<file path="src/rtl/pipeline_run_controller_pkg.sv">
// Run-mode codes and one-hot state encoding for the debug run controller.
// Shared with the UART debug unit so both sides agree on the mode encoding.
package pipeline_run_controller_pkg;

  localparam logic [1:0] MODE_STOP = 2'b00;
  localparam logic [1:0] MODE_CONT = 2'b01;
  localparam logic [1:0] MODE_STEP = 2'b11;

  localparam logic [5:0] ST_IDLE      = 6'b000001;
  localparam logic [5:0] ST_RUN_CONT  = 6'b000010;
  localparam logic [5:0] ST_STEP_WAIT = 6'b000100;
  localparam logic [5:0] ST_STEP_EXEC = 6'b001000;
  localparam logic [5:0] ST_STEP_DUMP = 6'b010000;
  localparam logic [5:0] ST_DONE      = 6'b100000;

  typedef enum logic [5:0] {
    S_IDLE      = ST_IDLE,
    S_RUN_CONT  = ST_RUN_CONT,
    S_STEP_WAIT = ST_STEP_WAIT,
    S_STEP_EXEC = ST_STEP_EXEC,
    S_STEP_DUMP = ST_STEP_DUMP,
    S_DONE      = ST_DONE
  } state_t;

endpackage

</file>
<file path="src/rtl/pipeline_run_controller_saturating_counter.sv">
// Up-counter with synchronous clear that sticks at all-ones instead of wrapping.
// Clear wins over enable; value is registered (one-cycle update latency).
module saturating_counter #(
  parameter int WIDTH = 8
) (
  input  logic             clk,
  input  logic             reset,
  input  logic             clear,
  input  logic             enable,
  output logic [WIDTH-1:0] value
);

  always_ff @(posedge clk) begin
    if (reset || clear) begin
      value <= '0;
    end else if (enable && (value != '1)) begin
      value <= value + WIDTH'(1);
    end
  end

endmodule

</file>
<file path="src/rtl/pipeline_run_controller.sv">
// Gates the pipeline global enable for continuous or single-step debug runs,
// detects HALT retirement / cycle-limit timeout and requests a dump after each step.
module pipeline_run_controller
  import pipeline_run_controller_pkg::*;
#(
  parameter int CYCLE_COUNT_WIDTH = 32,
  parameter int MAX_CYCLES        = 1024
) (
  input  logic                         i_clk,
  input  logic                         i_reset,
  input  logic [1:0]                   i_start_pipeline,
  input  logic                         i_step_request,
  input  logic                         i_halt_in_wb,
  input  logic                         i_dump_done,
  output logic                         o_pipeline_enable,
  output logic                         o_dump_request,
  output logic                         o_program_finished,
  output logic                         o_timeout,
  output logic [CYCLE_COUNT_WIDTH-1:0] o_cycle_count,
  output logic                         o_busy
);

  // Compared against the pre-increment count, so the limit cycle itself is counted.
  localparam logic [CYCLE_COUNT_WIDTH-1:0] LAST_CYCLE = CYCLE_COUNT_WIDTH'(MAX_CYCLES - 1);

  state_t state_q, state_d;
  logic   timeout_q, timeout_d;
  logic   halt_q, halt_d;
  logic   count_clear;
  logic   stop_req;

  assign stop_req = (i_start_pipeline == MODE_STOP);

  always_ff @(posedge i_clk) begin
    if (i_reset) begin
      state_q   <= S_IDLE;
      timeout_q <= 1'b0;
      halt_q    <= 1'b0;
    end else begin
      state_q   <= state_d;
      timeout_q <= timeout_d;
      halt_q    <= halt_d;
    end
  end

  always_comb begin
    state_d     = state_q;
    timeout_d   = timeout_q;
    halt_d      = halt_q;
    count_clear = 1'b0;
    unique case (state_q)
      S_IDLE: begin
        if (i_start_pipeline == MODE_CONT || i_start_pipeline == MODE_STEP) begin
          state_d     = (i_start_pipeline == MODE_CONT) ? S_RUN_CONT : S_STEP_WAIT;
          count_clear = 1'b1;
          halt_d      = 1'b0;
          timeout_d   = 1'b0;
        end
      end
      S_RUN_CONT: begin
        if (stop_req) begin
          state_d = S_IDLE;
        end else if (i_halt_in_wb) begin
          state_d   = S_DONE;
          timeout_d = 1'b0;
        end else if (o_cycle_count == LAST_CYCLE) begin
          state_d   = S_DONE;
          timeout_d = 1'b1;
        end
      end
      S_STEP_WAIT: begin
        if (stop_req) begin
          state_d = S_IDLE;
        end else if (i_step_request) begin
          state_d = S_STEP_EXEC;
        end
      end
      S_STEP_EXEC: begin
        if (stop_req) begin
          state_d = S_IDLE;
        end else begin
          state_d = S_STEP_DUMP;
          halt_d  = i_halt_in_wb;
        end
      end
      S_STEP_DUMP: begin
        if (stop_req) begin
          state_d = S_IDLE;
        end else if (i_dump_done) begin
          state_d = halt_q ? S_DONE : S_STEP_WAIT;
          if (halt_q) timeout_d = 1'b0;
        end
      end
      S_DONE: begin
        if (stop_req) begin
          state_d   = S_IDLE;
          timeout_d = 1'b0;
        end
      end
      default: begin
        state_d = S_IDLE;
      end
    endcase
  end

  assign o_pipeline_enable  = (state_q == S_RUN_CONT) || (state_q == S_STEP_EXEC);
  assign o_dump_request     = (state_q == S_STEP_DUMP);
  assign o_program_finished = (state_q == S_DONE);
  assign o_timeout          = timeout_q;
  assign o_busy             = (state_q != S_IDLE);

  saturating_counter #(
    .WIDTH (CYCLE_COUNT_WIDTH)
  ) u_cycle_counter (
    .clk    (i_clk),
    .reset  (i_reset),
    .clear  (count_clear),
    .enable (o_pipeline_enable),
    .value  (o_cycle_count)
  );

endmodule

</file>
<file path="config.mk">
export PLATFORM = asap7
export DESIGN_NAME = pipeline_run_controller
export DESIGN_NICKNAME = d
export VERILOG_FILES = /design/src/rtl/pipeline_run_controller_pkg.sv /design/src/rtl/pipeline_run_controller_saturating_counter.sv /design/src/rtl/pipeline_run_controller.sv
export SDC_FILE = /design/constraint.sdc
export NUM_CORES = 1
export LEC_CHECK = 0
export BUFFER_PORTS_ARGS = -buffer_cell BUFx4_ASAP7_75t_R
export CELL_PAD_IN_SITES_DETAIL_PLACEMENT = 0
export CELL_PAD_IN_SITES_GLOBAL_PLACEMENT = 2
export CORE_MARGIN = 1.2
export CORE_UTILIZATION = 32
export CORNER = WC
export DETAILED_ROUTE_END_ITERATION = 8
export GPL_TIMING_DRIVEN = 0
export PLACE_DENSITY_LB_ADDON = 0.15
export SLEW_MARGIN = 20
export SYNTH_ARGS = -nofsm -noshare
export SYNTH_HDL_FRONTEND = slang
export SYNTH_SLANG_ARGS = --single-unit
</file>
<file path="constraint.sdc">
# times in ps, capacitances in fF
create_clock -name i_clk -period 470 [get_ports i_clk]
set_input_delay 141 -clock i_clk [delete_from_list [all_inputs] [get_ports i_clk]]
set_output_delay 141 -clock i_clk [all_outputs]
set_load 3 [all_outputs]
</file>
<file path="asap7_excerpts/config.mk">
# Some lines of asap7/config.mk
# The design's config.mk overrides what is set with ?=.
export DONT_USE_CELLS          = *x1p*_ASAP7* *xp*_ASAP7*
export DONT_USE_CELLS          += SDF* ICG*
export IO_PLACER_H             ?= M4
export IO_PLACER_V             ?= M5
export MIN_ROUTING_LAYER       ?= M2
export MIN_CLK_ROUTING_LAYER   ?= M4
export MAX_ROUTING_LAYER       ?= M7
</file>
<file path="asap7_excerpts/tech.lef">
# Some lines of asap7/lef/asap7_tech_1x_201209.lef
LAYER M2
  TYPE ROUTING ;
  DIRECTION HORIZONTAL ;
  WIDTH 0.018 ;
  PITCH 0.045 0.036 ;
END M2
LAYER M3
  TYPE ROUTING ;
  DIRECTION VERTICAL ;
  PITCH 0.036 ;
  WIDTH 0.018 ;
END M3
LAYER M4
  TYPE ROUTING ;
  DIRECTION HORIZONTAL ;
  PITCH 0.048 ;
  WIDTH 0.024 ;
END M4
LAYER M5
  TYPE ROUTING ;
  DIRECTION VERTICAL ;
  PITCH 0.048 ;
  WIDTH 0.024 ;
END M5
LAYER M6
  TYPE ROUTING ;
  DIRECTION HORIZONTAL ;
  PITCH 0.064 ;
  WIDTH 0.032 ;
END M6
LAYER M7
  TYPE ROUTING ;
  DIRECTION VERTICAL ;
  PITCH 0.064 ;
  WIDTH 0.032 ;
  TYPE ROUTING ;
  DIRECTION VERTICAL ;
END M7
# Some lines of asap7/lef/asap7sc7p5t_28_R_1x_220121a.lef
SITE asap7sc7p5t
  CLASS CORE ;
  SIZE 0.054 BY 0.270 ;
END asap7sc7p5t
</file>
<file path="asap7_excerpts/setRC.tcl">
# Some lines of asap7/setRC.tcl
# Resistance in kohm and capacitance in fF, per um of wire. Final timing uses extracted values instead.
set_layer_rc -layer M2 -resistance 4.62311E-02 -capacitance 1.84542E-01
set_layer_rc -layer M3 -resistance 3.63251E-02 -capacitance 1.53955E-01
set_layer_rc -layer M4 -resistance 2.03083E-02 -capacitance 1.89434E-01
set_layer_rc -layer M5 -resistance 1.93005E-02 -capacitance 1.71593E-01
set_layer_rc -layer M6 -resistance 1.18619E-02 -capacitance 1.76146E-01
set_layer_rc -layer M7 -resistance 1.25311E-02 -capacitance 1.47030E-01
set_wire_rc -signal -resistance 3.23151E-02 -capacitance 1.73323E-01
set_wire_rc -clock -resistance 5.13971E-02 -capacitance 1.44549E-01
</file>
<file path="asap7_excerpts/cells.lib">
/* An excerpt, not the whole library; the values are those that the flow read. Cells: for some kinds
   of gate, the type with the most total area after synthesis of run 1. It also covers part of the
   worst setup path after synthesis of run 1. Delay tables are given for some arcs of that path.
   Further tables are examples, with their first few index points only. Units and nominal
   conditions, the same in each file, are given once. Other cells, attributes and tables are
   omitted. */
/* asap7/lib/NLDM/asap7sc7p5t_INVBUF_RVT_SS_nldm_220122.lib.gz */
library (asap7sc7p5t_INVBUF_RVT_SS_nldm_211120) {
  delay_model : table_lookup;
  capacitive_load_unit (1,ff);
  leakage_power_unit : "1pW";
  time_unit : "1ps";
  voltage_unit : "1V";
  nom_temperature : 100;
  nom_voltage : 0.63;
  operating_conditions (PVT_0P63V_100C) {
    process : 1;
    temperature : 100;
    voltage : 0.63;
  }
  power_lut_template (power_template_7x7_x1) {
    variable_1 : input_transition_time;
    variable_2 : total_output_net_capacitance;
  }
  cell (INVx1_ASAP7_75t_R) {
    area : 0.04374;
    leakage_power () {
      value : 707.158;
    }
    pin (Y) {
      direction : output;
      function : "!A";
      internal_power () {
        related_pin : "A";
        rise_power (power_template_7x7_x1) {
          index_1 ("5, 10, 20");
          index_2 ("0.72, 1.44");
          values ( \
            "0.0958784, 0.0973585", \
            "0.0931376, 0.0952473", \
            "0.0899971, 0.0914557" \
          );
        }
      }
    }
    pin (A) {
      direction : input;
      capacitance : 0.578766;
    }
  }
}
/* asap7/lib/NLDM/asap7sc7p5t_SEQ_RVT_SS_nldm_220123.lib */
library (asap7sc7p5t_SEQ_RVT_SS_nldm_220123) {
  lu_table_template (delay_template_7x7) {
    variable_1 : input_net_transition;
    variable_2 : total_output_net_capacitance;
  }
  power_lut_template (passive_power_template_7x1) {
    variable_1 : input_transition_time;
  }
  cell (DFFHQNx1_ASAP7_75t_R) {
    area : 0.2916;
    leakage_power () {
      value : 3148.24;
    }
    pin (QN) {
      direction : output;
      function : "IQN";
      timing () {
        related_pin : "CLK";
        timing_sense : non_unate;
        timing_type : rising_edge;
        cell_fall (delay_template_7x7) {
          index_1 ("5, 10, 20, 40, 80, 160, 320");
          index_2 ("0.72, 1.44, 2.88, 5.76, 11.52, 23.04, 46.08");
          values ( \
            "68.9433, 77.2515, 90.3294, 109.369, 140.568, 197.644, 309.42", \
            "70.7562, 79.0601, 92.1511, 111.196, 142.39, 199.458, 311.233", \
            "74.375, 82.6789, 95.7604, 114.813, 145.952, 203.077, 314.854", \
            "81.2066, 89.5065, 102.591, 121.647, 152.842, 209.916, 321.694", \
            "91.8459, 100.137, 113.216, 132.27, 163.476, 220.554, 332.333", \
            "106.723, 115.02, 128.135, 147.19, 178.431, 235.508, 347.295", \
            "127.73, 135.986, 149.019, 168.13, 199.333, 256.593, 368.331" \
          );
        }
      }
    }
    pin (CLK) {
      direction : input;
      capacitance : 0.446638;
      internal_power () {
        when : "(!D * !QN)";
        fall_power (passive_power_template_7x1) {
          index_1 ("5, 10");
          values ( \
            "0.451302, 0.449199" \
          );
        }
      }
    }
    pin (D) {
      direction : input;
      capacitance : 0.524726;
    }
    ff (IQN,IQNN) {
      clocked_on : "CLK";
      next_state : "!D";
    }
  }
}
/* asap7/lib/NLDM/asap7sc7p5t_SIMPLE_RVT_SS_nldm_211120.lib.gz */
library (asap7sc7p5t_SIMPLE_RVT_SS_nldm_211120) {
  lu_table_template (delay_template_7x7_x1) {
    variable_1 : input_net_transition;
    variable_2 : total_output_net_capacitance;
  }
  cell (AND3x1_ASAP7_75t_R) {
    area : 0.08748;
    leakage_power () {
      value : 1507.8;
    }
    pin (Y) {
      direction : output;
      function : "(A * B * C)";
    }
    pin (A) {
      direction : input;
      capacitance : 0.548668;
    }
    pin (B) {
      direction : input;
      capacitance : 0.511133;
    }
    pin (C) {
      direction : input;
      capacitance : 0.510343;
    }
  }
  cell (AND3x2_ASAP7_75t_R) {
    area : 0.10206;
    pin (Y) {
      direction : output;
      function : "(A * B * C)";
      timing () {
        related_pin : "C";
        timing_sense : positive_unate;
        timing_type : combinational;
        cell_rise (delay_template_7x7_x1) {
          index_1 ("5, 10, 20, 40, 80, 160, 320");
          index_2 ("1.44, 2.88, 5.76, 11.52, 23.04, 46.08, 92.16");
          values ( \
            "41.4603, 48.089, 59.1621, 78.7857, 116.233, 190.245, 337.879", \
            "42.6967, 49.3225, 60.3982, 80.0486, 117.482, 191.49, 339.126", \
            "44.7684, 51.4141, 62.4758, 82.1349, 119.569, 193.587, 341.222", \
            "48.6515, 55.1477, 66.2, 85.834, 123.251, 197.257, 344.883", \
            "55.4782, 62.2038, 73.385, 93.1154, 130.547, 204.577, 352.228", \
            "65.8791, 73.0677, 84.5083, 104.523, 142.3, 216.391, 364", \
            "81.7896, 89.3917, 101.385, 121.826, 159.822, 234.174, 381.979" \
          );
        }
      }
    }
    pin (A) {
      direction : input;
      capacitance : 0.548068;
    }
    pin (B) {
      direction : input;
      capacitance : 0.509482;
    }
    pin (C) {
      direction : input;
      capacitance : 0.542222;
    }
  }
  cell (NAND2x1_ASAP7_75t_R) {
    area : 0.08748;
    leakage_power () {
      value : 1019.9;
    }
    pin (Y) {
      direction : output;
      function : "(!A) + (!B)";
    }
    pin (A) {
      direction : input;
      capacitance : 0.924899;
    }
    pin (B) {
      direction : input;
      capacitance : 0.924444;
    }
  }
  cell (OR3x2_ASAP7_75t_R) {
    area : 0.10206;
    pin (Y) {
      direction : output;
      function : "(A) + (B) + (C)";
      timing () {
        related_pin : "B";
        timing_sense : positive_unate;
        timing_type : combinational;
        cell_fall (delay_template_7x7_x1) {
          index_1 ("5, 10, 20, 40, 80, 160, 320");
          index_2 ("1.44, 2.88, 5.76, 11.52, 23.04, 46.08, 92.16");
          values ( \
            "53.0482, 59.4776, 69.5902, 86.3075, 115.956, 172.441, 284.269", \
            "54.2085, 60.6443, 70.8059, 87.5164, 117.149, 173.641, 285.449", \
            "56.3525, 62.7735, 72.9268, 89.6655, 119.319, 175.796, 287.619", \
            "60.5827, 67.0084, 77.1663, 93.875, 123.548, 180.038, 291.874", \
            "69.3493, 75.8327, 86.0612, 102.807, 132.52, 188.962, 300.766", \
            "82.1987, 88.9411, 99.6555, 116.986, 147.181, 203.794, 315.565", \
            "101.78, 109.084, 120.343, 138.316, 168.9, 226.076, 338.085" \
          );
        }
      }
    }
    pin (A) {
      direction : input;
      capacitance : 0.54974;
    }
    pin (B) {
      direction : input;
      capacitance : 0.50876;
    }
    pin (C) {
      direction : input;
      capacitance : 0.538296;
    }
  }
}
</file>
Word level (Yosys, flattened, before mapping)

Index checks and enable logic that the tools add are counted.

Eq/ne operators: 22
Mux-type cells: 26
Reductions and logical operators: 10
Add/subtract/negate cells: 1

Operator list:

| kind                                                                     | count |
|---|---|
| 6-bit 2-to-1 mux                                                         | 10 |
| 6-bit case mux with 6 select lines                                       | 1 |
| 32-bit by 1-bit adder with 32-bit output (second input constant)         | 1 |
| 32-bit by 10-bit equality test with 1-bit output (second input constant) | 1 |
| 32-bit inequality test (second input constant)                           | 1 |
| 1-bit 2-to-1 mux                                                         | 11 |
| 2-bit inequality test (second input constant)                            | 5 |
| 8-bit AND reduction                                                      | 1 |
| 6-bit by 1-bit equality test with 1-bit output (second input constant)   | 1 |
| 6-bit by 2-bit equality test with 1-bit output (second input constant)   | 1 |
| 6-bit by 3-bit equality test with 1-bit output (second input constant)   | 1 |
| 6-bit by 4-bit equality test with 1-bit output (second input constant)   | 1 |
| 6-bit by 5-bit equality test with 1-bit output (second input constant)   | 1 |
| 6-bit equality test (second input constant)                              | 1 |
| 3-bit inequality test (second input constant)                            | 2 |
| 6-bit by 1-bit inequality test with 1-bit output (second input constant) | 1 |
| 5-bit 2-to-1 mux                                                         | 1 |
| 5-bit AND reduction                                                      | 1 |
| 2-bit by 1-bit inequality test with 1-bit output (second input constant) | 2 |
| 4-bit inequality test (second input constant)                            | 1 |
| 1-bit case mux with 4 select lines                                       | 1 |
| 4-bit nonzero test                                                       | 1 |
| 1-bit logical OR                                                         | 3 |
| 3-bit 2-to-1 mux                                                         | 1 |
| 8 further kinds                                                          | 8 |

Flip-flop bits (word level): 40
Output and inout port bits: 37

Longest topological paths before layout

Gate-level depths: netlist of run 1.

Depth in word-level cells: 5
Gate-level depth with buffers: 9
Gate-level depth less buffers: 7

By module

Synthesis of run 1 repeated with hierarchy kept, for this count alone.

Cells, all modules: 314
Area, all modules: 38.506 µm²

By module, submodules not included:

| module                  | instances | seq. area each (µm²) | area an instance (µm²) | cells each |
|---|---|---|---|---|
| saturating_counter      | 1         | 9.331                | 28.358                 | 223 |
| pipeline_run_controller | 1         | 2.333                | 10.148                 | 91 |

Worst setup path after synthesis of run 1

Ideal clock, no wire load.

Path type: register to register
From: register u_cycle_counter.value[1]
To: register u_cycle_counter.value[25]
Period minus slack after synthesis: 508.4 ps
Setup time: 29.1 ps
Buffers on the path: 0
Arrival time: 479.3 ps
Cell stages (with the launch flop): 7
Data required time: 440.9 ps
Path slack: -38.4 ps
Path through: DFFHQNx1 -> OR5x1 -> OR4x1 -> OR3x2 -> OR4x1 -> NAND2x1 -> AND3x2

Cells in the longest elaborated chain, start to end: 2
Elaborated cells on any way between the ends: 3

RTL lines:

| what                                                                             | line                                             | source |
|---|---|---|
| start: declaration                                                               | pipeline_run_controller_saturating_counter.sv:10 | `output logic [WIDTH-1:0] value` |
| start signal: assignment                                                         | pipeline_run_controller_saturating_counter.sv:17 | `value <= value + WIDTH'(1);` |
| branches (longest 2 deep; another with 32-bit by 1-bit adder with 32-bit output) | -                                                |  |

Parallel ways; which one is timed is not known.
A chain may end at the register's enable or synchronous reset.

Worst setup path after layout of run 1

From: register state_q[1]
To: register u_cycle_counter.value[28]

Cells in the longest elaborated chain, start to end: 3
Elaborated cells on any way between the ends: 7

RTL lines:

| what                                                                   | line                                                                                               | source |
|---|---|---|
| start: declaration                                                     | pipeline_run_controller.sv:26                                                                      | `state_t state_q, state_d;` |
| start signal: assignment                                               | pipeline_run_controller.sv:40                                                                      | `state_q <= state_d;` |
| 6-bit by 1-bit equality test with 1-bit output (tied with other cells) | pipeline_run_controller.sv:51                                                                      | `unique case (state_q)` |
| 1-bit 2-to-1 mux / 1-bit logical OR (equally long branches)            | pipeline_run_controller.sv:51, pipeline_run_controller.sv:106                                      |  |
| 1-bit logical OR / 1-bit logical AND (equally long branches)           | pipeline_run_controller_saturating_counter.sv:14, pipeline_run_controller_saturating_counter.sv:16 |  |

Parallel ways exist; a longest one is shown, timed or not.

Cells and area after synthesis of run 1, for the excerpt's cell types

Cells by type:

| library cell                  | count | area (µm²) |
|---|---|---|
| DFFHQNx1                      | 40    | 11.664 |
| INVx1                         | 51    | 2.231 |
| AND3x1                        | 23    | 2.012 |
| NAND2x1                       | 17    | 1.487 |
| AND3x2                        | 3     | 0.306 |
| OR3x2                         | 3     | 0.306 |
| types not in the excerpt (31) | 138   | 15.032 |
| all cells                     | 275   | 33.038 |

Cell delays on the worst setup path before layout of run 1

Ideal clock, no wire load.

Path type: register to register
Launch clock arrival: 0.0 ps

Arc by arc:

| library cell | arc     | transitions | input slew (ps) | fanout | output load (fF) | cell delay (ps) |
|---|---|---|---|---|---|---|
| DFFHQNx1     | CLK->QN | rise->fall  | 0.0             | 6      | 3.64             | 93.5 |
| OR5x1        | B->Y    | fall->fall  | 62.0            | 6      | 3.52             | 96.4 |
| OR4x1        | C->Y    | fall->fall  | 55.3            | 7      | 3.45             | 84.4 |
| OR3x2        | B->Y    | fall->fall  | 49.9            | 8      | 4.59             | 75.2 |
| OR4x1        | C->Y    | fall->fall  | 39.4            | 2      | 1.42             | 68.2 |
| NAND2x1      | B->Y    | fall->rise  | 30.7            | 1      | 0.54             | 19.1 |
| AND3x2       | C->Y    | rise->rise  | 29.5            | 1      | 0.52             | 42.4 |

Arrival time: 479.3 ps
Data required time: 440.9 ps
Path slack: -38.4 ps

==> flow_results.org, run 1 <==
** Synth
- After synthesis, the netlist uses 37 different library cells.
- The number of nets handed over by synthesis was 282.
- Count of yosys warnings during synthesis :: 1
- After synthesis, the share of flip-flops with an asynchronous set or reset is 0.
- Cell taking the most area after synthesis :: DFFHQNx1_ASAP7_75t_R
- By area the synthesized netlist is led by DFFHQNx1_ASAP7_75t_R (35%), INVx1_ASAP7_75t_R (6.8%), AND3x1_ASAP7_75t_R (6.1%), NAND2x1_ASAP7_75t_R (4.5%), OR3x1_ASAP7_75t_R (4.0%).
- The cell area that synthesis handed to floorplanning was 33.0 sq um.
- Counting every instance in the synthesized netlist gives 275.
- Most numerous cell in the Yosys netlist :: INVx1_ASAP7_75t_R
- Of the synthesized area, sequential elements account for 0.353.
- Mean area per synthesized cell :: 0.120 sq um
- Synthesis inferred 40 register bits.
- In the synthesized netlist the dominant register cell turns out to be DFFHQNx1_ASAP7_75t_R.
- Of the post-synthesis cell area, the dominant cell type holds 0.353.
- The commonest cells after synthesis are INVx1_ASAP7_75t_R (51), DFFHQNx1_ASAP7_75t_R (40), AND3x1_ASAP7_75t_R (23).

** Outcome
- The checks that failed: setup timing.
- Run status :: finished with violations

** Worst setup path
- Reg-to-reg slack, setup :: -25 ps
- STA classifies the critical path endpoint as a register.
- The setup path with the least slack is of type reg2reg.
- Data arrives at the worst endpoint at 578 ps.
- For the worst setup path, the data required time is 553 ps.
- In this run the worst path has a maximum fanout of 4.
- The worst setup path is launched from a register.

** STA
- Post-Route Setup TNS :: -231 ps
- Across all hold checks on the routed design, the worst slack comes to 89.3 ps.
- Setup slack on the critical path of the routed design comes to -24.8 ps.
- Transition time at the pin with the least slew margin :: 97.0 ps
- Timing-limited maximum frequency :: 2020 MHz
- The clock arrives with 8.53 ps of skew.
- Final min period :: 495 ps
- Final cycle utilization of the critical path :: 1.05
- The number of slew-limit violations in the final report was 0.
- Headroom to the max-slew limit came out at 0.697.
- Final Hold Viols :: 0
- # setup viols final :: 22
- Unrepaired setup endpoints after global routing :: true

** Floorplan
- Row count :: 37
- The floorplan step defined a die boundary enclosing 158 sq um.
- For this configuration, the core starts out at a cell density of 0.328.
- 44 I/O pins were placed.
- The die is 12.6 um tall.
- Core region area :: 101 sq um
- In this run the horizontal extent of the chip is 12.6 um.

** Clock network
- TritonCTS created 5 clock buffers.
- Clock-pin slew was measured on the worst setup and hold paths at 55 ps.
- The H-tree was split into 2 levels.
- TritonCTS built the clock tree.
- Clock tree synthesis selected as its root buffer the cell BUFx2_ASAP7_75t_R.
- CTS Sinks :: 40
- The clock passes through at most 2 buffers.
- Clock latency of the later-clocked register in the worst-skew pair :: 80 ps

** Detailed routing
- The detailed router put a total of 384 um of wire on M2.
- Number of vias per cell :: 6.10
- Via total after detailed routing :: 2762
- Routed WL per cell :: 1.80 um
- Post-detailed-route count of antenna-violating nets :: 0
- M4 wirelength from detailed routing :: 45 um
- DRT Pass-1 Iters :: 3
- The final layout contains routed wiring with a total length of 815 um.
- In this run, the number of DRC markers left after iteration 0 of detailed routing was 62.
- For this run, design rule violations remaining after detail routing come to 0.
- After detailed routing, the M3 layer carries 364 um of wire.

** Pwr
- Switching power as a share of total power :: 0.292
- The design draws 0.000175 W.
- Switch Pwr :: 0.0000512 W
- Logic gate share of total power :: 0.284
- For this design the static power due to leakage is 723 nW.
- Worst vdd rail ir drop :: 1660 uV
- Internal Power :: 0.000123 W
- Part of the power in the clock network :: 0.242
- PD cells :: 3910 nW/um^2
- Flop pwr share :: 0.474

** Place
- Estimated wirelength of the detail-placed design :: 563 um
- Post-placement setup slack :: -74.5 ps
- Including well taps, the total number of placed cells is 392.
- IO buf count :: 43
- Gpl congestion :: 0.552

** GRT
- Across every metal layer, demand over resource in global routing totals 0.0604.
- Largest net degree at the start of global routing :: 12
- The first global-routing pass estimated 1250 um of wire.
- Summed over all layers, the global routing overflow is 0.
- Number of global-route vias before repair :: 2472

** Cells and area
- Antenna diode count :: 0
- Of the cells placed in the final design, the portion with a size suffix greater than 1 is 0.446.
- Synthesis-to-layout area growth :: 35.5%
- Filler-free cell count of the finished design :: 453
- The final layout contains 386 nets.
- Filler cells :: 569

** Hold path
- The min-delay analysis places its worst path in the category reg2reg.

** Run
- MaxCap Viol Count :: 0
kinds of logic after synthesis:
kind of cell	Yosys count	share of synthesized area
xor gates and xnor gates	9	0.0455
and+or+nand+nor	122	0.359
DFF	40	0.353
AOI/OAI and AO/OA	38	0.134
buffers and inverters	66	0.109
metal layers:
metal  GRT usage  vias up  part of all wire
M1             -     1145                 -
M2         0.156     1472              0.47
M3         0.106      117              0.45
M4        0.0177       28             0.055
M5        0.0154        0             0.026
M6             0        0                 0
M7             0        -                 0
what timing repair did:
item,4_1_cts,5_1_grt
gates cloned,1,0
hold buffers,0,0
pin swaps,24,12
setup buffers,31,27
setup endpoints to repair,34,37
gates resized for setup,18,2
endpoints found under the hold margin,0,0
critical path, stage by stage, from the launching register on:
cell and delay (ps):
DFFHQNx1_ASAP7_75t_R 100, BUFx3_ASAP7_75t_R 38, XOR2x1_ASAP7_75t_R 30, AND4x1_ASAP7_75t_R 54
BUFx6f_ASAP7_75t_R 33, OAI21x1_ASAP7_75t_R 27, BUFx3_ASAP7_75t_R 36, OR5x2_ASAP7_75t_R 93
OR4x1_ASAP7_75t_R 60, AND3x1_ASAP7_75t_R 26
path summary, 6_finish.rpt:
path,start,cells after the start,end
worst max register to register,state_q[1]$_SDFFE_PP0P_,9,u_cycle_counter.value[28]$_SDFFE_PP0P_
worst min-delay path,u_cycle_counter.value[31]$_SDFFE_PP0P_,1,u_cycle_counter.value[31]$_SDFFE_PP0P_
worst min register to register,u_cycle_counter.value[31]$_SDFFE_PP0P_,1,u_cycle_counter.value[31]$_SDFFE_PP0P_
worst max-delay path,state_q[1]$_SDFFE_PP0P_,9,u_cycle_counter.value[28]$_SDFFE_PP0P_
power groups by stage:
| stage | registers [W] | clock network, W | logic [W] |
|---|---|---|---|
| 3_3_place_gp | 0.0000878 | 0 | 0.0000391 |
| 5_1_grt | 0.0000832 | 0.0000457 | 0.0000519 |
| 2_1_floorplan | 0.0000874 | 0 | 0.0000308 |
| 3_5_place_dp | 0.0000878 | 0 | 0.0000388 |
| 6_report | 0.0000830 | 0.0000424 | 0.0000497 |
| 4_1_cts | 0.0000830 | 0.0000430 | 0.0000482 |
flip-flops by register name, indices dropped and copies added (netlist names):
| name | flops |
|---|---|
| state_q | 6 |
| u_cycle_counter.value | 32 |
| halt_q | 1 |
| o_timeout | 1 |
area by class of cell:
cell class / instances / area, sq um / share of cell area
Clock buffer: 7 / 0.642 / 0.0143
Inverter: 52 / 2.32 / 0.0518
Timing Repair Buffer: 102 / 9.07 / 0.203
Buffer: 9 / 0.875 / 0.0195
Multi-Input combinational cell: 169 / 18.0 / 0.403
Sequential cell: 40 / 11.7 / 0.261
Tap cell: 74 / 2.16 / 0.0482
cell usage in the layout, fill, tap and decap left out, drive strengths merged:
cell type  Yosys  routed
BUF           14     118
INV           52      52
DFFHQN        40      40
AND3          26      26
NAND2         18      18
OR3           18      18
AND2          12      12
OR4           12      12
OAI21         11      11
AND4           9       9
OR5            9       9
AND5           8       8
XNOR2          8       8
AO21           7       7
OA21           6       6
OR2            6       6
AOI21          5       5
OA211          4       4
NOR2           3       3
XOR2           1       1
AO32           1       1
AO31           1       1
AOI211         1       1
AO22           1       1
NAND3          1       1
AOI221         1       1
stage by stage:
stage | area [sq um] | util
detailed placement | 39.7 | 0.393
floorplan | 33.1 | -
global route | 44.8 | 0.444
global placement | 39.7 | 0.393
finish | 44.8 | 0.444
CTS | 43.1 | 0.427
(Power assumes the default switching activity.)
==> inputs of run 2 (changes only) <==
--- a/config.mk
+++ b/config.mk
@@ -8,9 +8,10 @@
 export BUFFER_PORTS_ARGS = -buffer_cell BUFx4_ASAP7_75t_R
 export CELL_PAD_IN_SITES_DETAIL_PLACEMENT = 0
 export CELL_PAD_IN_SITES_GLOBAL_PLACEMENT = 2
-export CORE_MARGIN = 1.2
-export CORE_UTILIZATION = 32
+export CORE_MARGIN = 1
+export CORE_UTILIZATION = 33
 export CORNER = WC
+export CTS_BUF_LIST = BUFx4_ASAP7_75t_R BUFx8_ASAP7_75t_R
 export DETAILED_ROUTE_END_ITERATION = 8
 export GPL_TIMING_DRIVEN = 0
 export PLACE_DENSITY_LB_ADDON = 0.15
==> constraint.sdc (replaced) <==
# times in ps, capacitances in fF
create_clock -name i_clk -period 640 [get_ports i_clk]
set_input_delay 192 -clock i_clk [delete_from_list [all_inputs] [get_ports i_clk]]
set_output_delay 192 -clock i_clk [all_outputs]
set_load 3 [all_outputs]
==> run 2 against run 1 <==
The run now ends clean. Power is 28% lower. Sequential share of layout area is 2.9 points higher. Utilization is 2.6 points lower. Clock power is 15% lower. Critical path depth is 5 lower. Highest routed layer unchanged.
==> flow_results.org, run 2 (synthesis results as in run 1) <==
** Cells and area
- Of the cells placed in the final design, the portion with a size suffix greater than 1 is 0.344.
- Max FFs per register :: 32
- Biggest registers after layout :: u_cycle_counter.value (32), state_q (6)
- Final standard cell utilization of the core :: 0.418
- Leading cell type in the layout, fill and taps excluded :: INVx1_ASAP7_75t_R
- Synthesis-to-layout area growth :: 22.1%
- Top library cells by usage in the layout, fill and taps aside :: INVx1_ASAP7_75t_R (51), BUFx4_ASAP7_75t_R (50), DFFHQNx1_ASAP7_75t_R (40)
- Excluding fillers, the count of instances in the completed layout stands at 398.
- Fill cells in the final layout number 545.
- Antenna diode count :: 0
- Reg with most FFs :: u_cycle_counter.value
- After the last flow step, the layout net total stands at 332.

** Worst setup path
- At the worst endpoint, the required time is 448 ps.
- Number of cells on the worst reg-to-reg path :: 6
- Of all nets on the critical path, the largest fanout is 7.
- The worst setup path is captured at a primary output.
- Startpoint class of the critical path :: register
- Arr. time, crit path :: 416 ps
- The worst setup path is of the reg2out kind.

** Floorplan
- The initial utilization of the core area, before any placement, comes to 0.342.
- Row count :: 36
- Die height :: 12.0 um
- Ports :: 44
- After floorplanning, the core was sized to cover 96.6 sq um.
- The die covers 144 sq um.
- The floorplan step set the die width to 12.0 um.

** Pwr
- Logic gate share of total power :: 0.226
- In this run the power density over the cells is 3140 nW/um^2.
- Switch Pwr :: 0.0000370 W
- Worst vdd rail ir drop :: 1010 uV
- Leakage power total :: 626 nW
- The share of total power dissipated in the clock network is 0.284.
- Flop pwr share :: 0.489
- Internal Power :: 0.0000891 W
- Of the total power, the share spent switching nets is 0.292.

** GRT
- GRT Util Overall :: 0.0616
- The via count of the first global-routing pass is 2359.
- Entering global routing, the biggest net connects 13 pins.
- First-pass GRT wire length :: 1170 um
- Global-route congestion overflow total :: 0

** Run
- The tool flagged a number of max-cap violations equal to 0.

** STA
- Final Hold Viols :: 0
- Worst max-slew margin expressed relative to the limit :: 0.690
- # setup viols final :: 0
- The routed design could run at a clock period as short as 608 ps.
- Post-route setup slack :: 31.7 ps
- Timing-limited maximum frequency :: 1640 MHz
- Setup repair after global routing left no endpoint under its margin.
- Clock skew after layout :: 6.13 ps
- For the final routed database, the setup TNS stands at 0 ps.
- At the pin with the least slew margin, the transition time is 99.2 ps.
- The number of slew-limit violations in the final report came to 0.
- Dividing the final minimum period by the clock period gives 0.950.

** Detailed routing
- After the first detailed-routing iteration, the DRC count stood at 53.
- Routed WL per cell :: 1.81 um
- Number of vias per cell :: 6.30
- DRC violations left :: 0
- The first detailed-routing pass took 2 iterations.
- Via total after detailed routing :: 2507
- Total wire length :: 722 um
- The detail route stage leaves a number of antenna-violating nets equal to 0.

** Clock network
- Clock latency of the later-clocked register in the worst-skew pair :: 82 ps
- Number of gates given a new drive strength after cts :: 0
- Counting every sink on the clock net gives 40.
- TritonCTS built the clock tree.
- Clock slew at reported path FFs :: 37 ps
- The H-tree generated during clock tree synthesis spans 2 levels.
- Buffers added to address setup during post-CTS repair amount to 0.
- Worst-case clock buffer depth :: 2
- Cts-stage hold buffer count :: 0
- In this run, CTS created clock tree buffers numbering 5.
- Clk Tree Root Cell :: BUFx4_ASAP7_75t_R

** Place
- Estimated wirelength of the detail-placed design :: 558 um
- The count of buffers added on input and output ports is 43.
- Post-placement setup slack :: 97.0 ps
- Routability-driven placement finished with a final weighted congestion of 0.528.
- Number of placed cells counting well taps :: 390

** Outcome
- Run status :: complete, no violations

** Hold path
- WHS Path Cells :: 1
- In this run the worst hold path is classified as reg2reg.
run 2: stage by stage:
| stage | total power [W] | area [sq um] | hold WS [ps] |
|---|---|---|---|
| 2_1_floorplan | 0.0000869 | 33.0 | 84.3 |
| 3_3_place_gp | 0.0000934 | 39.5 | 89.4 |
| 3_5_place_dp | 0.0000933 | 39.5 | 90.7 |
| 4_1_cts | 0.000128 | 40.3 | 90.3 |
| 5_1_grt | 0.000131 | 40.3 | 97.3 |
| 6_report | 0.000127 | 40.3 | 90.4 |
run 2: power by group through the flow:
stage / Clock, W / Combinational (W) / Sequential, W
global route: 0.0000385 / 0.0000305 / 0.0000622
detailed placement: 0 / 0.0000288 / 0.0000645
finish: 0.0000360 / 0.0000287 / 0.0000620
CTS: 0.0000368 / 0.0000288 / 0.0000620
floorplan: 0 / 0.0000227 / 0.0000642
global placement: 0 / 0.0000289 / 0.0000645
run 2: layout make-up:
cell class | instances | area [sq um] | area share
Sequential cell | 40 | 11.7 | 0.289
Multi-Input combinational cell | 169 | 17.8 | 0.441
Clock inverter | 1 | 0.102 | 0.00253
Inverter | 52 | 2.32 | 0.0575
Timing Repair Buffer | 43 | 4.39 | 0.109
Tap cell | 72 | 2.10 | 0.0520
Clock buffer | 7 | 0.714 | 0.0177
Buffer | 14 | 1.28 | 0.0318
run 2: critical path, stage by stage (launching register included):
cell	delay, ps
DFFHQNx1_ASAP7_75t_R	121
AND2x2_ASAP7_75t_R	46
AND5x1_ASAP7_75t_R	94
INVx4_ASAP7_75t_R	24
BUFx4_ASAP7_75t_R	48
run 2: metal layers:
| metal | wire length (um) | GRT usage | up-vias | share of wire |
|---|---|---|---|---|
| M1 | - | - | 1040 | - |
| M2 | 356 | 0.163 | 1330 | 0.49 |
| M3 | 297 | 0.103 | 111 | 0.41 |
| M4 | 46 | 0.0195 | 26 | 0.064 |
| M5 | 22 | 0.0182 | 0 | 0.030 |
| M6 | 0 | 0 | 0 | 0 |
| M7 | 0 | 0 | - | 0 |
run 2: final timing paths:
| check | start | end | slack [ps] |
|---|---|---|---|
| max | state_q[1]$_SDFFE_PP0P_ | o_busy | 32 |
| min | u_cycle_counter.value[31]$_SDFFE_PP0P_ | u_cycle_counter.value[31]$_SDFFE_PP0P_ | 90 |
| max reg2reg | u_cycle_counter.value[1]$_SDFFE_PP0P_ | u_cycle_counter.value[25]$_SDFFE_PP0P_ | 94 |
| min reg2reg | u_cycle_counter.value[31]$_SDFFE_PP0P_ | u_cycle_counter.value[31]$_SDFFE_PP0P_ | 90 |
==> inputs of run 3 (changes only) <==
--- a/config.mk
+++ b/config.mk
@@ -6,15 +6,13 @@
 export NUM_CORES = 1
 export LEC_CHECK = 0
 export BUFFER_PORTS_ARGS = -buffer_cell BUFx4_ASAP7_75t_R
-export CELL_PAD_IN_SITES_DETAIL_PLACEMENT = 0
-export CELL_PAD_IN_SITES_GLOBAL_PLACEMENT = 2
 export CORE_MARGIN = 1
-export CORE_UTILIZATION = 33
+export CORE_UTILIZATION = 45
 export CORNER = WC
 export CTS_BUF_LIST = BUFx4_ASAP7_75t_R BUFx8_ASAP7_75t_R
 export DETAILED_ROUTE_END_ITERATION = 8
 export GPL_TIMING_DRIVEN = 0
-export PLACE_DENSITY_LB_ADDON = 0.15
+export PLACE_DENSITY_LB_ADDON = 0.25
 export SLEW_MARGIN = 20
 export SYNTH_ARGS = -nofsm -noshare
 export SYNTH_HDL_FRONTEND = slang
==> run 3 against run 2 <==
Fmax is 0.58% higher. Highest routed layer unchanged. Flip-flop and latch count stayed put. Utilization is 14 points higher. Worst hold slack worse by 1.4 ps. Cell area is 0.94% lower. Clock-buffer cell count is 2 lower. Critical endpoint unchanged. Die area is 23% lower.
==> flow_results.org, run 3 (synthesis results as in run 1) <==
** GRT
- For this run, the total global-route usage over all layers was measured as 0.0713.
- Number of global-route vias before repair :: 2302
- Global-route congestion overflow total :: 0
- First-pass GRT wire length :: 1040 um
- Entering global routing, the biggest net connects 14 pins.

** Detailed routing
- Post-detailed-route count of antenna-violating nets :: 0
- Total wire length :: 632 um
- Dividing the detail-routed wire length by the instance count gives 1.63 um.
- Via total after detailed routing :: 2554
- After detailed routing, the number of vias per cell comes to 6.58.
- The first detailed-routing pass took 4 iterations.
- The detailed router finished its first iteration with 50 violations.
- For this run, design rule violations remaining after detail routing come to 0.

** Pwr
- For this design the total switching power over the nets is 0.0000367 W.
- Worst vdd rail ir drop :: 1050 uV
- For this design the ratio of total power to cell area is 3070 nW/um^2.
- Of the total power, the share spent switching nets is 0.299.
- Leakage power total :: 624 nW
- The share of total power dissipated in combinational logic is 0.232.
- The share of total power dissipated in sequential elements is 0.505.
- The internal power of the cells totals 0.0000855 W.
- Of the total power, the clock network draws 0.264.

** Cells and area
- 0 antenna diodes ended up in the layout.
- Nets :: 332
- Measured on the finished design, the core utilization comes to 0.560.
- Leading cell type in the layout, fill and taps excluded :: INVx1_ASAP7_75t_R
- Leaving out fill and tap cells, the most frequent cells in the layout are INVx1_ASAP7_75t_R (51), BUFx4_ASAP7_75t_R (48), DFFHQNx1_ASAP7_75t_R (40).
- In the final layout, the registers with the most flip-flops are u_cycle_counter.value (32), state_q (6).
- Filler cells :: 382
- Of the cells placed in the final design, the portion with a size suffix greater than 1 is 0.344.
- The register with the most flip-flops in the layout has 32 of them.
- The area growth from synthesis to layout is 21.0%.
- u_cycle_counter.value holds more flip-flops than any other register.

** Clock network
- Clock latency on the worst-skew pair, taken at its later pin, is 82 ps.
- CTS built an H-tree with a depth of 2.
- CTS Sinks :: 40
- CTS tree :: built
- Hold repair after CTS inserted 0 buffers.
- The number of gates resized after CTS was 0.
- In this run the post-CTS setup repair buffer count came out at 0.
- Clock slew at reported path FFs :: 36 ps
- The tree is rooted in a BUFx4_ASAP7_75t_R.
- The clock passes through at most 2 buffers.
- TritonCTS created 5 clock buffers.

** Worst setup path
- Startpoint class of the critical path :: register
- Critical path endpoint category :: primary output
- Reg-to-reg slack, setup :: 95 ps
- Of all nets on the critical path, the largest fanout is 7.
- Data required, critical path :: 448 ps
- Class of the most critical setup path :: reg2out
- Number of cells on the worst reg-to-reg path :: 6
- At the worst endpoint, the arrival time is 413 ps.

** STA
- At the pin with the least slew margin, the transition time is 98.4 ps.
- On the final layout, the worst clock skew is 5.92 ps.
- In this run the tightest slew margin relative to its limit is 0.693.
- The count of final hold-check violations came to 0.
- In the final timing run, aggregate negative setup slack is 0 ps.
- Static timing analysis puts the maximum clock frequency at 1650 MHz.
- The clock period could shrink to 605 ps.
- Pins Over Slew Limit :: 0
- Of the available clock period, the critical path in the final layout requires 0.945.
- Unrepaired setup endpoints after global routing :: false
- # setup viols final :: 0

** Floorplan
- The core region is 71.4 sq um.
- The die is 10.6 um tall.
- Die area :: 112 sq um
- Horiz. Die Dim :: 10.6 um
- During I/O placement, the number of pins put on the boundary was 44.
- In this run the core area contains 31 standard-cell rows.
- The initial utilization of the core area, before any placement, comes to 0.463.

** Hold path
- The min-delay analysis places its worst path in the category reg2reg.
- WHS Path Cells :: 1

** Place
- The count of buffers added on input and output ports is 43.
- Gpl congestion :: 0.558
- The wire-length estimate of the detail-placed layout is 489 um.

** Run
- MaxCap Viol Count :: 0

** Outcome
- Run status :: complete, no violations
-- run 3: cell types whose count changed in the layout (fill, tap and decap cells not counted) --
cell and delta:
INVx5_ASAP7_75t_R -1, BUFx4_ASAP7_75t_R -2, INVx4_ASAP7_75t_R +1, INVx2_ASAP7_75t_R +1, INVx3_ASAP7_75t_R +1
-- run 3: cell type report --
cell class,count,area [sq um],share of cell area
Buffer,14,1.28,0.0321
Inverter,52,2.32,0.0580
Sequential cell,40,11.7,0.292
Tap cell,62,1.81,0.0452
Clock inverter,3,0.219,0.00547
Multi-Input combinational cell,169,17.8,0.445
Clock buffer,5,0.510,0.0128
Timing Repair Buffer,43,4.39,0.110
-- run 3: power groups by stage --
| stage | Clock, W | Sequential [W] | Combinational (W) |
|---|---|---|---|
| 5_1_grt | 0.0000344 | 0.0000621 | 0.0000298 |
| 6_report | 0.0000324 | 0.0000620 | 0.0000284 |
| 3_5_place_dp | 0 | 0.0000644 | 0.0000282 |
| 4_1_cts | 0.0000330 | 0.0000620 | 0.0000283 |
| 2_1_floorplan | 0 | 0.0000642 | 0.0000227 |
| 3_3_place_gp | 0 | 0.0000644 | 0.0000281 |
-- run 3: worst max-delay path: stages (launching register included) --
cell,delay (ps)
DFFHQNx1_ASAP7_75t_R,120
AND2x2_ASAP7_75t_R,46
AND5x1_ASAP7_75t_R,94
INVx4_ASAP7_75t_R,24
BUFx4_ASAP7_75t_R,48
-- run 3: path summary, 6_finish.rpt --
kind                                           from                                      to
max                         state_q[1]$_SDFFE_PP0P_                                  o_busy
min          u_cycle_counter.value[31]$_SDFFE_PP0P_  u_cycle_counter.value[31]$_SDFFE_PP0P_
max reg2reg   u_cycle_counter.value[1]$_SDFFE_PP0P_  u_cycle_counter.value[25]$_SDFFE_PP0P_
min reg2reg  u_cycle_counter.value[31]$_SDFFE_PP0P_  u_cycle_counter.value[31]$_SDFFE_PP0P_
-- run 3: through the flow --
stage	hold slack [ps]	instance area [sq um]	power, W	worst slack, ps	instances
floorplan	84.3	33.0	0.0000869	132	275
global placement	88.4	39.2	0.0000925	102	380
detailed placement	88.6	39.2	0.0000927	105	380
CTS	88.5	40.0	0.000123	36.4	388
global route	93.3	40.0	0.000126	19.7	388
finish	89.0	40.0	0.000123	35.2	388
-- run 3: layer usage --
| layer | track usage | up-vias | wire (um) |
|---|---|---|---|
| M3 | 0.128 | 136 | 283 |
| M6 | 0 | 0 | 0 |
| M5 | 0.0209 | 0 | 19 |
| M4 | 0.0234 | 30 | 56 |
| M7 | 0 | - | 0 |
| M2 | 0.177 | 1349 | 273 |
| M1 | - | 1039 | - |
